===== config.mk =====
export PLATFORM = asap7
export DESIGN_NAME = fetch_pc_gen
export DESIGN_NICKNAME = d
export VERILOG_FILES = /design/src/rtl/fetch_pc_gen.sv
export SDC_FILE = /design/constraint.sdc
export NUM_CORES = 1
export LEC_CHECK = 0
export ABC_AREA = 1
export ABC_CLOCK_PERIOD_IN_PS = 957
export BUFFER_PORTS_ARGS = -buffer_cell BUFx2_ASAP7_75t_R
export CELL_PAD_IN_SITES_DETAIL_PLACEMENT = 0
export CELL_PAD_IN_SITES_GLOBAL_PLACEMENT = 2
export CORE_ASPECT_RATIO = 1.2
export CORE_UTILIZATION = 37
export CORNER = WC
export DETAILED_ROUTE_END_ITERATION = 6
export GPL_TIMING_DRIVEN = 0
export PLACE_DENSITY_LB_ADDON = 0.1
export SYNTH_ARGS = -nofsm -noshare
export SYNTH_HDL_FRONTEND = slang
export SYNTH_SLANG_ARGS = --single-unit

===== constraint.sdc =====
# times in ps, capacitances in fF
create_clock -name clk_i -period 957 [get_ports clk_i]
set_input_delay 191.4 -clock clk_i [delete_from_list [all_inputs] [get_ports clk_i]]
set_output_delay 191.4 -clock clk_i [all_outputs]
set_load 10 [all_outputs]

===== src/rtl/fetch_pc_gen.sv =====
// fetch_pc_gen: instruction-fetch front end feeding the F pipeline register.
// Owns the fetch PC, issues one instruction-memory read at a time and presents
// {pc_o, inst_o, valid_o} to F, holding under stall and squashing on redirect.
// Optional feature macro: FETCH_EBREAK_HALT_EN (stop fetching after EBREAK).
//
// Memory handshake: imem_req_o/imem_addr_o describe the read currently wanted.
// The memory may raise imem_ack_i (with imem_data_i) for the presented address
// at the end of any cycle in which imem_req_o=1, earliest in the first such
// cycle. If an edge sees imem_req_o=1 without an ack, the memory has committed
// to that read and will ack it later even if imem_req_o drops (redirect). Only
// one read is ever outstanding; an ack is accepted only while a read is
// requested or committed.
module fetch_pc_gen #(
    parameter logic [31:0] RESET_PC = 32'h0000_0000,
    parameter logic [31:0] PC_STEP  = 32'd4,
    parameter logic [31:0] NOP_INST = 32'h0000_0013
) (
    input  logic        clk_i,
    input  logic        rst_n_i,
    input  logic        stall_i,
    input  logic        redirect_i,
    input  logic [31:0] redirect_pc_i,
    output logic        imem_req_o,
    output logic [31:0] imem_addr_o,
    input  logic        imem_ack_i,
    input  logic [31:0] imem_data_i,
    output logic [31:0] pc_o,
    output logic [31:0] inst_o,
    output logic        valid_o,
    output logic        halted_o
);

    typedef enum logic [1:0] {
        ST_REQ  = 2'd0,
        ST_HOLD = 2'd1,
        ST_HALT = 2'd2
    } state_e;

    state_e      state_q, state_d;
    logic [31:0] fetch_pc_q, fetch_pc_d;
    logic [31:0] pc_q, pc_d;
    logic [31:0] inst_q, inst_d;
    logic        valid_q, valid_d;
    logic        drop_q, drop_d;
    logic        pend_q, pend_d;
    logic        halted_q, halted_d;

    logic        ack_v;
    logic        take;
    logic        consume;
    logic        is_ebreak;
    logic [31:0] redirect_tgt;

    assign redirect_tgt = redirect_pc_i & 32'hFFFF_FFFC;
    assign ack_v        = imem_ack_i && (pend_q || imem_req_o);
    assign take         = ack_v && !drop_q && !redirect_i && (state_q == ST_REQ);
    assign consume      = valid_q && !stall_i;

`ifdef FETCH_EBREAK_HALT_EN
    localparam logic [31:0] EBREAK_INST = 32'h0010_0073;
    assign is_ebreak = (imem_data_i == EBREAK_INST);
`else
    assign is_ebreak = 1'b0;
`endif

    // FSM state register
    always_ff @(posedge clk_i or negedge rst_n_i) begin
        if (!rst_n_i) state_q <= ST_REQ;
        else          state_q <= state_d;
    end

    // FSM next state: redirect always restarts fetching
    always_comb begin
        state_d = state_q;
        if (redirect_i) begin
            state_d = ST_REQ;
        end else begin
            case (state_q)
                ST_REQ: begin
                    if (take) begin
                        if (is_ebreak)    state_d = ST_HALT;
                        else if (stall_i) state_d = ST_HOLD;
                        else              state_d = ST_REQ;
                    end
                end
                ST_HOLD: if (!stall_i) state_d = ST_REQ;
                ST_HALT: state_d = ST_HALT;
                default: state_d = ST_REQ;
            endcase
        end
    end

    // FSM outputs: request only when the output slot can accept a new beat
    always_comb begin
        imem_req_o  = rst_n_i && (state_q == ST_REQ) && !(valid_q && stall_i) && !redirect_i;
        imem_addr_o = fetch_pc_q;
        pc_o        = pc_q;
        inst_o      = inst_q;
        valid_o     = valid_q;
        halted_o    = halted_q;
    end

    // Datapath next values: consume, refill, drop stale acks, redirect
    always_comb begin
        fetch_pc_d = fetch_pc_q;
        pc_d       = pc_q;
        inst_d     = inst_q;
        valid_d    = valid_q;
        drop_d     = drop_q;
        halted_d   = halted_q;
        pend_d     = ack_v ? 1'b0 : (pend_q || imem_req_o);
        if (redirect_i) begin
            fetch_pc_d = redirect_tgt;
            valid_d    = 1'b0;
            inst_d     = NOP_INST;
            halted_d   = 1'b0;
            // a committed read not answered on this edge still owes an ack
            drop_d     = pend_q && !ack_v;
        end else begin
            if (consume) valid_d = 1'b0;
            if (ack_v && drop_q) begin
                drop_d = 1'b0;
            end else if (take) begin
                pc_d       = fetch_pc_q;
                inst_d     = imem_data_i;
                valid_d    = 1'b1;
                fetch_pc_d = fetch_pc_q + PC_STEP;
                if (is_ebreak) halted_d = 1'b1;
            end
        end
    end

    // Datapath registers
    always_ff @(posedge clk_i or negedge rst_n_i) begin
        if (!rst_n_i) begin
            fetch_pc_q <= RESET_PC;
            pc_q       <= 32'h0000_0000;
            inst_q     <= NOP_INST;
            valid_q    <= 1'b0;
            drop_q     <= 1'b0;
            pend_q     <= 1'b0;
            halted_q   <= 1'b0;
        end else begin
            fetch_pc_q <= fetch_pc_d;
            pc_q       <= pc_d;
            inst_q     <= inst_d;
            valid_q    <= valid_d;
            drop_q     <= drop_d;
            pend_q     <= pend_d;
            halted_q   <= halted_d;
        end
    end

endmodule


==> impl_summary.log, run 1 <==
INFO  metric critical_path_cell_with_the_highest_stage_delay = BUFx2
INFO  metric htreeDepth = 3
INFO  metric crit_type = in2out
INFO  metric cts_sinks = 97
INFO  metric worstSetupStartpointType = input port
INFO  metric average_via_count_per_standard_cell = 5.88
INFO  metric place_worst_setup_slack = approximately 330 ps
INFO  metric synthToLayoutAreaGrowth = 26.4%
INFO  metric totalPowerFinal = 265 uW
INFO  metric timing.final.setup_violations = 0
INFO  metric dpl.hpwl = 1540 um
INFO  metric maximum_number_of_pins_on_one_net_before_global_route_repair = 47
INFO  metric route.m4.wl = 149 um
INFO  metric drtIter0Drc = between 60 and 70
INFO  metric synth-adder-area-share = 0%
INFO  metric fp.coreArea = 215 um^2
INFO  metric grt_first_pass_wirelength = 3050 um
INFO  metric postSynthAreaPerCell = 0.135 um^2
INFO  metric worst_skew_pair.late_latency = 96 ps
INFO  metric worst_setup_hold_path_clk_slew = 41 ps
INFO  metric yosysWarnings = 1
INFO  metric number_of_nets_in_the_final_layout = 947
INFO  metric portion_of_the_clock_cycle_consumed_by_the_worst_path_in_the_final_layout = 66.3%
INFO  metric data_arrival_time_of_the_worst_path = ~440 ps
INFO  metric clock_buffers_created_by_tritoncts = 9
INFO  metric netlist_top_cells_area = DFFASRHQNx1 (45%), NOR2x1 (8.8%), INVx1 (7.2%)
INFO  metric grt_pass1_vias = 5860
INFO  metric worst_slack = 323 ps
INFO  metric max-clock-path-buffers = 2
INFO  metric tritoncts = done
INFO  metric top_cell_type_s_share_of_synthesized_area = 45.1%
INFO  metric clk_root_buffer_cell = BUFx4
INFO  metric m3WireLength = 969 um
INFO  metric die_height = 18.3 um
INFO  metric wl_m2 = 750 um
INFO  metric die_w = 15.6 um
INFO  metric slew_headroom = 68.0%
INFO  metric post_drt_wl_per_cell = 1.96 um
INFO  metric hold_violations = 0
INFO  metric drc = 0
INFO  metric critical_path.max_fanout = 40
INFO  metric dominant_combinational_cell_family_by_area_after_synthesis = simple AND/OR/NAND/NOR gates
INFO  metric io_pins = 168
INFO  metric cts.hold.buffers_added = 0
INFO  metric grtUsageTotal = 8.45%
INFO  metric ant_nets = 0
INFO  metric power_density = 2570 nW/um^2
INFO  metric synth.cell_area = 81.6 um^2
INFO  metric max_freq = 1.58 GHz
INFO  metric post_cts_resized = 0
INFO  metric drt_pre_antenna_iters = 3
INFO  metric worst_path_largest_cell_delay = 56 ps
INFO  metric synth_compound_gate_area_share = 18.9%
INFO  metric setup_tns = 0 ps
INFO  metric yosysUniqueCellTypes = 29
INFO  metric cp.required = 766 ps
INFO  metric clock_skew = 7.86 ps
INFO  metric vias = 5867
INFO  metric leakage = approximately 0.97 uW
INFO  metric yosys_register_bits = 97
INFO  metric max-cap-violations = 0
INFO  metric postCtsSetupRepairBufs = 0
INFO  metric timing.critical_path.buf_inv = 4
INFO  metric worst_hold_path_type = reg2reg
INFO  metric post_synth_xor_area_fraction = 2.56%
INFO  metric initial_utilization = between 30% and 40%
INFO  metric tightestPinTransition = a little over 100 ps
INFO  metric place.gp.congestion = 0.546
INFO  metric endpoint_type_of_the_worst_setup_path = output pin
INFO  metric n_antenna_cell = 0
INFO  metric post_route_cells_drive_above_1_share = between 20% and 30%
INFO  metric grt-ovfl-total = 0
INFO  metric seq_area_frac_synth = a little under half
INFO  metric timing.critical_path.max_delay_family = buffers and inverters
INFO  metric status = completed
INFO  metric crit_chain = BUFx5 > BUFx24 > OAI21x1 > OR2x2 > INVx1 > BUFx2
INFO  metric synth_top_cell_by_area = DFFASRHQNx1
INFO  metric row_count = 59
INFO  metric grt_setup_unrepaired = no
INFO  metric port_buffers = 159
INFO  metric synth-simple-area-share = 22.2%
INFO  metric post-route-min-period = between 600 and 700 ps
INFO  metric maxSlewViolCount = 0
INFO  metric synth_cells = a little over 600
INFO  metric postRouteWirelength = 1950 um
INFO  metric vdd_drop_max = 0.817 mV
INFO  metric fp.dieArea = between 200 and 300 um^2
cells in the mapped netlist (all sizes together):
library cell and instances:
AND2 23, AND3 3, AO21 35, AO32 2, AOI21 21, AOI22 4, BUF 37, DFFASRHQN 97
INV 135, NAND2 64, NAND3 12, NOR2 83, NOR3 3, OA21 3, OA22 3, OAI21 35
OAI22 29, OR2 2, TIEHI 1, TIELO 1, XNOR2 1, XOR2 12
state kept, by name, indices dropped and copies added, names as in the netlist:
register,count
inst_o,32
imem_addr_o,30
pc_o,30
state_q,2
drop_q,1
pend_q,1
valid_o,1
worst reg2reg max path, stage delays in order (launching register included):
cell and delay, ps:
DFFASRHQNx1 122, NOR2x1 65, NAND2x2 51, NOR2x1 39, NAND2x2 56, NOR2x1 45
NOR2x1 24, OAI21x1 18, NAND2x1 24
worst paths after layout:
kind	slack, ps	start	endpoint	depth (start not counted)
min	82	inst_o[31]	inst_o[31]	1
max	323	rst_n_i	imem_req_o	6
min reg2reg	82	inst_o[31]	inst_o[31]	1
max reg2reg	484	imem_addr_o[2]	imem_addr_o[31]	8
max in group asynchronous	768	rst_n_i	inst_o[0]	2
min in group asynchronous	90	rst_n_i	inst_o[12]	1
kinds of logic after synthesis:
kind of cell	Yosys count
buffers and inverters	172
XOR/XNOR	13
flip-flops	97
AND/OR/NAND/NOR	190
AO/OA/AOI/OAI	132
other	2
stage by stage:
step | cells | cell area [um^2] | hold slack (ps) | utilization [%]
after global placement | 983 | 101 | 82.8 | 47.0
after CTS | 998 | 103 | 82.8 | 48.0
after floorplan | 706 | 86.0 | 80.3 | -
final | 998 | 103 | 82.2 | 48.0
after global routing | 998 | 103 | 80.6 | 48.0
after detailed placement | 985 | 102 | 82.8 | 47.4
power by group:
| part | internal, uW | switching (uW) |
|---|---|---|
| Combinational | 34.2 | 88.3 |
| Sequential | 87.2 | 8.67 |
| Clock | 15.4 | 30.1 |
metal layers:
metal	up-vias	global-route usage (%)	share of wire (%)
M7	-	0	0
M6	0	0	0
M5	2	2.72	4.3
M4	94	2.51	7.6
M3	306	17.4	50
M2	3191	18.6	38
M1	2274	-	-
layout by cell type (no fill, tap or decap), drive strengths merged, types with 12 or more instances in the layout:
master and count:
NAND3 12, INV 138, AO21 35, BUF 208
TIEHI 97, AND2 23, OAI22 29, OAI21 35
XOR2 12, NAND2 64, DFFASRHQN 97, NOR2 83
AOI21 21
area by class of cell:
type	count	area [um^2]
fill	1247	112
sequential	97	36.8
multi-input combinational	335	35.6
timing repair buffer	161	12.5
inverter	135	5.93
tie	102	4.46
tap	118	3.44
buffer	37	3.18
clock buffer	10	0.991
clock inverter	3	0.248
(Power assumes the default switching activity.)
==> inputs of run 2 (changes only) <==
Settings changed: ABC_CLOCK_PERIOD_IN_PS 957 to 550, CORE_UTILIZATION 37 to 31.
Clock period 957 ps to 550 ps, I/O delays scaled along.
==> impl_summary.log, run 2 (same netlist as run 1, synthesis figures left out) <==
INFO  metric status = completed
INFO  metric crit_type = reg2out
INFO  metric data_arrival_time_of_the_worst_path = 368 ps (-75 ps)
INFO  metric grt_pass1_vias = 5772 (-1.5%)
INFO  metric vdd_drop_max = 1.21 mV (+48%)
INFO  metric post_route_cells_drive_above_1_share = 30.0% (+0.32 points)
INFO  metric fp.coreArea = 259 um^2 (+20%)
INFO  metric place.gp.congestion = 0.533 (-2.4%)
INFO  metric n_antenna_cell = 0 (unchanged)
INFO  metric port_buffers = 159 (unchanged)
INFO  metric layout_commonest_cell = BUFx2
INFO  metric io_pins = 168 (unchanged)
INFO  metric maxSlewViolCount = 0 (unchanged)
INFO  metric worst_path_largest_cell_delay = 122 ps (+66 ps)
INFO  metric wl_m2 = 815 um (+8.7%)
INFO  metric die_height = 19.8 um (+8.2%)
INFO  metric clock_buffers_created_by_tritoncts = 9 (unchanged)
INFO  metric drtIter0Drc = 53 (-21%)
INFO  metric worst_slack = 72.1 ps (-251 ps)
INFO  metric grt_setup_unrepaired = no
INFO  metric totalPowerFinal = 488 uW (+84%)
INFO  metric fin_util = 40.3% (-7.7 points)
INFO  metric critical_path.max_fanout = 4 (-90%)
INFO  metric cts_sinks = 97 (unchanged)
INFO  metric synthToLayoutAreaGrowth = 27.8%
INFO  metric number_of_nets_in_the_final_layout = 948 (+0.11%)
INFO  metric htreeDepth = 3 (unchanged)
INFO  metric worst_hold_path_type = in2reg
INFO  metric timing.critical_path.max_delay_family = flip-flops
INFO  metric max-cap-violations = 0 (unchanged)
INFO  metric drc = 0 (unchanged)
INFO  metric fp.dieArea = 332 um^2 (+17%)
INFO  metric max_freq = 2.09 GHz
INFO  metric worstSetupStartpointType = flop
INFO  metric drt_pre_antenna_iters = 4 (+1)
INFO  metric clk_root_buffer_cell = BUFx4
INFO  metric postRouteWirelength = 2060 um (+5.2%)
INFO  metric row_count = 65 (+10%)
INFO  metric setup_tns = 0 ps (unchanged)
INFO  metric maximum_number_of_pins_on_one_net_before_global_route_repair = 45 (-4.3%)
INFO  metric timing.critical_path.buf_inv = 2 (-2)
INFO  metric layout.cell_area.non_filler = 104 um^2 (+1.1%)
INFO  metric max-clock-path-buffers = 2 (unchanged)
INFO  metric final_cell_mix = BUFx2 (181), INVx1 (134), DFFASRHQNx1 (97), TIEHIx1 (97), NOR2x1 (82)
INFO  metric dpl-instance-area = 102 um^2 (+0.23%)
INFO  metric worst_skew_pair.late_latency = 99 ps (+2 ps)
INFO  metric grt_first_pass_wirelength = 3120 um (+2.5%)
INFO  metric post-route-min-period = between 400 and 500 ps
INFO  metric grtUsageTotal = 7.58% (-0.87 points)
INFO  metric dpl.hpwl = 1620 um (+4.7%)
INFO  metric ant_nets = 0 (unchanged)
INFO  metric average_via_count_per_standard_cell = 5.74 (-2.3%)
INFO  metric endpoint_type_of_the_worst_setup_path = output pin
INFO  metric timing.final.setup_violations = 0 (unchanged)
INFO  metric tritoncts = done
INFO  metric critical_path_cell_with_the_highest_stage_delay = DFFASRHQNx1
INFO  metric hold_violations = 0 (unchanged)
INFO  metric slew_headroom = 66.1% (-1.8 points)
INFO  metric m3WireLength = 1010 um (+4.1%)
INFO  metric power_density = 4680 nW/um^2 (+82%)
INFO  metric leakage = 0.982 uW (+1.5%)
INFO  metric initial_utilization = 31.5% (-6.4 points)
INFO  metric post_drt_wl_per_cell = 2.03 um (+3.6%)
INFO  metric grt-ovfl-total = 0 (unchanged)
INFO  metric cts.hold.buffers_added = 0 (unchanged)
INFO  metric vias = 5823 (-0.75%)
INFO  metric clock_skew = 7.35 ps (-0.505 ps)
INFO  metric postCtsSetupRepairBufs = 0 (unchanged)
INFO  metric portion_of_the_clock_cycle_consumed_by_the_worst_path_in_the_final_layout = 86.9%
INFO  metric route.m4.wl = 136 um (-8.7%)
INFO  metric cp.required = 440 ps (-326 ps)
INFO  metric crit_chain = NAND3x2 > OR2x2 > INVx1 > BUFx2
INFO  metric place_worst_setup_slack = 44.8 ps (-284 ps)
INFO  metric tightestPinTransition = 108 ps (+5.92 ps)
INFO  metric largest_reg_flops = 32 (unchanged)
INFO  metric post_cts_resized = 0 (unchanged)
INFO  metric die_w = 16.8 um (+8.1%)
INFO  metric worst_setup_hold_path_clk_slew = 43 ps (+2 ps)
run 2: area by class of cell:
type / instances / area (um^2)
repair buffers: 162 / 12.5
multi-input cells: 335 / 35.6
fillers: 1451 / 154
inverters: 135 / 5.93
well taps: 130 / 3.79
clock buffers: 14 / 1.85
tie cells: 102 / 4.46
clock inverters: 2 / 0.190
flip-flops and latches: 97 / 36.8
plain buffers: 37 / 3.18
run 2: worst min-delay path, cell delays in order:
cell and delay, ps:
BUFx2 23, INVx1 12, OAI22x1 12
run 2: final timing paths:
kind / startpoint / end / slack [ps] / cells past startpoint
min: imem_data_i[30] / inst_o[30] / 30 / 3
min in group asynchronous: rst_n_i / inst_o[12] / 33 / 2
max: state_q[1] / imem_req_o / 72 / 4
max in group asynchronous: rst_n_i / pc_o[31] / 357 / 4
max reg2reg: imem_addr_o[2] / imem_addr_o[28] / 76 / 7
min reg2reg: inst_o[3] / inst_o[3] / 83 / 1
run 2: metal layers:
layer  up-vias  part of all wire, %  track usage, %
M7           -                    0               0
M6           0                    0               0
M5           0                  4.6            2.45
M4          90                  6.6            2.42
M3         257                   49            15.9
M2        3197                   40            16.0
M1        2279                    -               -
run 2: metrics by stage:
stage	std cells	hold WS (ps)
3_5_place_dp	997	82.6
2_1_floorplan	706	67.2
3_3_place_gp	995	83.1
6_report	1014	30.5
4_1_cts	1013	4.92
5_1_grt	1014	20.2
run 2: where the power goes:
group,total [uW],leakage [uW],switching [uW],internal [uW]
Combinational,214,0.735,154,59.4
Clock,107,0.0364,55.7,51.0
Sequential,167,0.211,15.1,152
Total,488,0.982,225,262
==> inputs of run 3 (changes only) <==
Settings changed: BUFFER_PORTS_ARGS -buffer_cell BUFx2_ASAP7_75t_R to default, CORE_UTILIZATION 31 to 36, DONT_BUFFER_PORTS from default to 1.
==> impl_summary.log, run 3 (same netlist as run 1, synthesis figures left out) <==
INFO  metric clock_skew = 8.49 ps (+1.14 ps)
INFO  metric post-route-min-period = 502 ps (+24.0 ps)
INFO  metric postCtsSetupRepairBufs = 0 (unchanged)
INFO  metric tightestPinTransition = 209 ps (+101 ps)
INFO  metric drt_pre_antenna_iters = 4 (unchanged)
INFO  metric clock_buffers_created_by_tritoncts = 9 (unchanged)
INFO  metric hold_violations = 0 (unchanged)
INFO  metric grt-ovfl-total = 0 (unchanged)
INFO  metric io_pins = 168 (unchanged)
INFO  metric clk_root_buffer_cell = BUFx4
INFO  metric vdd_drop_max = 1.30 mV (+8.1%)
INFO  metric maximum_number_of_pins_on_one_net_before_global_route_repair = 98 (+120%)
INFO  metric fp.coreArea = 222 um^2 (-14%)
INFO  metric max_freq = 1.99 GHz (-4.8%)
INFO  metric die_w = 15.7 um (-6.3%)
INFO  metric htreeDepth = 3 (unchanged)
INFO  metric cp.required = 621 ps (+181 ps)
INFO  metric data_arrival_time_of_the_worst_path = 573 ps (+205 ps)
INFO  metric max-clock-path-buffers = 2 (unchanged)
INFO  metric placed_cells_incl_taps = 826 (-17%)
INFO  metric synthToLayoutAreaGrowth = 14.9%
INFO  metric n_antenna_cell = 0 (unchanged)
INFO  metric final_cell_mix = INVx1 (134), DFFASRHQNx1 (97), TIEHIx1 (97)
INFO  metric drc = 0 (unchanged)
INFO  metric dpl.hpwl = 1480 um (-8.4%)
INFO  metric number_of_nets_in_the_final_layout = 819 (-14%)
INFO  metric layout_commonest_cell = INVx1
INFO  metric status = completed
INFO  metric fp.dieArea = 291 um^2 (-12%)
INFO  metric worstSetupStartpointType = flop
INFO  metric vias = 5455 (-6.3%)
INFO  metric crit_chain = INVx1 > NAND2x1 > NOR2x1 > NAND2x1 > INVx1 > NAND2x1 > NOR2x1 > OAI21x1 > NAND2x1
INFO  metric endpoint_type_of_the_worst_setup_path = flop
INFO  metric critical_path_cell_with_the_highest_stage_delay = DFFASRHQNx1
INFO  metric place.gp.congestion = 0.549 (+2.9%)
INFO  metric maxSlewViolCount = 0 (unchanged)
INFO  metric port_buffers = 0 (-100%)
INFO  metric grtUsageTotal = 8.19% (+0.61 points)
INFO  metric drtIter0Drc = 63 (+19%)
INFO  metric initial_utilization = 36.7% (+5.2 points)
INFO  metric grt_pass1_vias = 5145 (-11%)
INFO  metric crit_type = reg2reg
INFO  metric post_route_cells_drive_above_1_share = 17.9% (-12 points)
INFO  metric timing.critical_path.max_delay_family = simple AND/OR/NAND/NOR gates
INFO  metric worst_skew_pair.late_latency = 99 ps (about the same)
INFO  metric final_cells = 874 (-14%)
INFO  metric slew_headroom = 34.6% (-32 points)
INFO  metric grt_first_pass_wirelength = 2920 um (-6.6%)
INFO  metric worst_path_most_repeated_cell = NAND2x1
INFO  metric timing.final.setup_violations = 0 (unchanged)
INFO  metric postRouteWirelength = 1980 um (-3.8%)
INFO  metric power_density = 4740 nW/um^2 (+1.3%)
INFO  metric worst_path_largest_cell_delay = 125 ps (+2 ps)
INFO  metric grt_setup_unrepaired = no
INFO  metric die_height = 18.5 um (-6.5%)
INFO  metric portion_of_the_clock_cycle_consumed_by_the_worst_path_in_the_final_layout = 91.2% (+4.4 points)
INFO  metric worst_setup_hold_path_clk_slew = 45 ps (+2 ps)
INFO  metric critical_path.max_fanout = 4 (unchanged)
INFO  metric worst_hold_path_type = in2reg
INFO  metric setup_tns = 0 ps (unchanged)
INFO  metric average_via_count_per_standard_cell = 6.24 (+8.7%)
INFO  metric largest_reg_flops = 32 (unchanged)
INFO  metric ant_nets = 0 (unchanged)
INFO  metric fillers = 1197 (-18%)
INFO  metric max-cap-violations = 0 (unchanged)
INFO  metric leakage = 0.792 uW (-19%)
INFO  metric row_count = 60 (-7.7%)
INFO  metric timing.critical_path.buf_inv = 2 (unchanged)
INFO  metric cts_sinks = 97 (unchanged)
INFO  metric tritoncts = done
INFO  metric post_drt_wl_per_cell = 2.26 um (+12%)
run 3: final cells by class:
| cell class | instances | area [um^2] | share of cell area (%) |
|---|---|---|---|
| clock buffer | 10 | 1.12 | 1.20 |
| clock inverter | 5 | 0.685 | 0.731 |
| sequential | 97 | 36.8 | 39.2 |
| multi-input combinational | 335 | 35.6 | 38.0 |
| tie | 102 | 4.46 | 4.76 |
| buffer | 37 | 3.18 | 3.39 |
| timing repair buffer | 33 | 2.51 | 2.67 |
| tap | 120 | 3.50 | 3.73 |
| inverter | 135 | 5.93 | 6.33 |
run 3: what timing repair did:
item / CTS / global route
setup endpoints to repair: 0 / 0
endpoints found under the hold margin: 114 / 15
hold buffers: 18 / 15
run 3: final timing paths:
| check | startpoint | end | slack (ps) | depth (start not counted) |
|---|---|---|---|---|
| min in group asynchronous | rst_n_i | inst_o[22] | 31 | 1 |
| max reg2reg | imem_addr_o[4] | imem_addr_o[21] | 48 | 9 |
| min | imem_data_i[18] | inst_o[18] | 5 | 2 |
| max in group asynchronous | rst_n_i | inst_o[4] | 426 | 1 |
| min reg2reg | inst_o[23] | inst_o[23] | 82 | 1 |
| max | imem_addr_o[4] | imem_addr_o[21] | 48 | 9 |
run 3: report_power, final:
part,internal (uW),leakage (uW),switching (uW)
registers,152,0.211,15.0
clock network,33.6,0.0268,58.6
logic,37.9,0.554,147
run 3: metrics by stage:
step | power [uW] | hold slack (ps) | cell area, um^2 | worst slack (ps) | utilization, %
after floorplan | 337 | 67.2 | 86.0 | 101 | -
after global placement | 350 | 81.5 | 89.5 | 51.4 | 40.3
after detailed placement | 351 | 81.3 | 89.5 | 51.6 | 40.3
after CTS | 447 | 0.0480 | 92.7 | 44.1 | 41.7
after global routing | 460 | 0.404 | 93.8 | 26.0 | 42.2
final | 445 | 4.58 | 93.8 | 48.1 | 42.2
run 3: worst register-to-register path: stages, from the launching register on:
cell and delay (ps):
DFFASRHQNx1 125, INVx1 107, NAND2x1 44, NOR2x1 48
NAND2x1 35, INVx1 30, NAND2x1 27, NOR2x1 21
OAI21x1 21, NAND2x1 19
run 3: routing by layer:
| layer | wire length, um | global-route usage (%) | vias to the layer above | share of wire [%] |
|---|---|---|---|---|
| M5 | 104 | 3.19 | 0 | 5.3 |
| M1 | - | - | 2020 | - |
| M2 | 706 | 16.8 | 3031 | 36 |
| M3 | 985 | 16.9 | 304 | 50 |
| M4 | 179 | 3.23 | 100 | 9.1 |
| M7 | 0 | 0 | - | 0 |
| M6 | 0 | 0 | 0 | 0 |
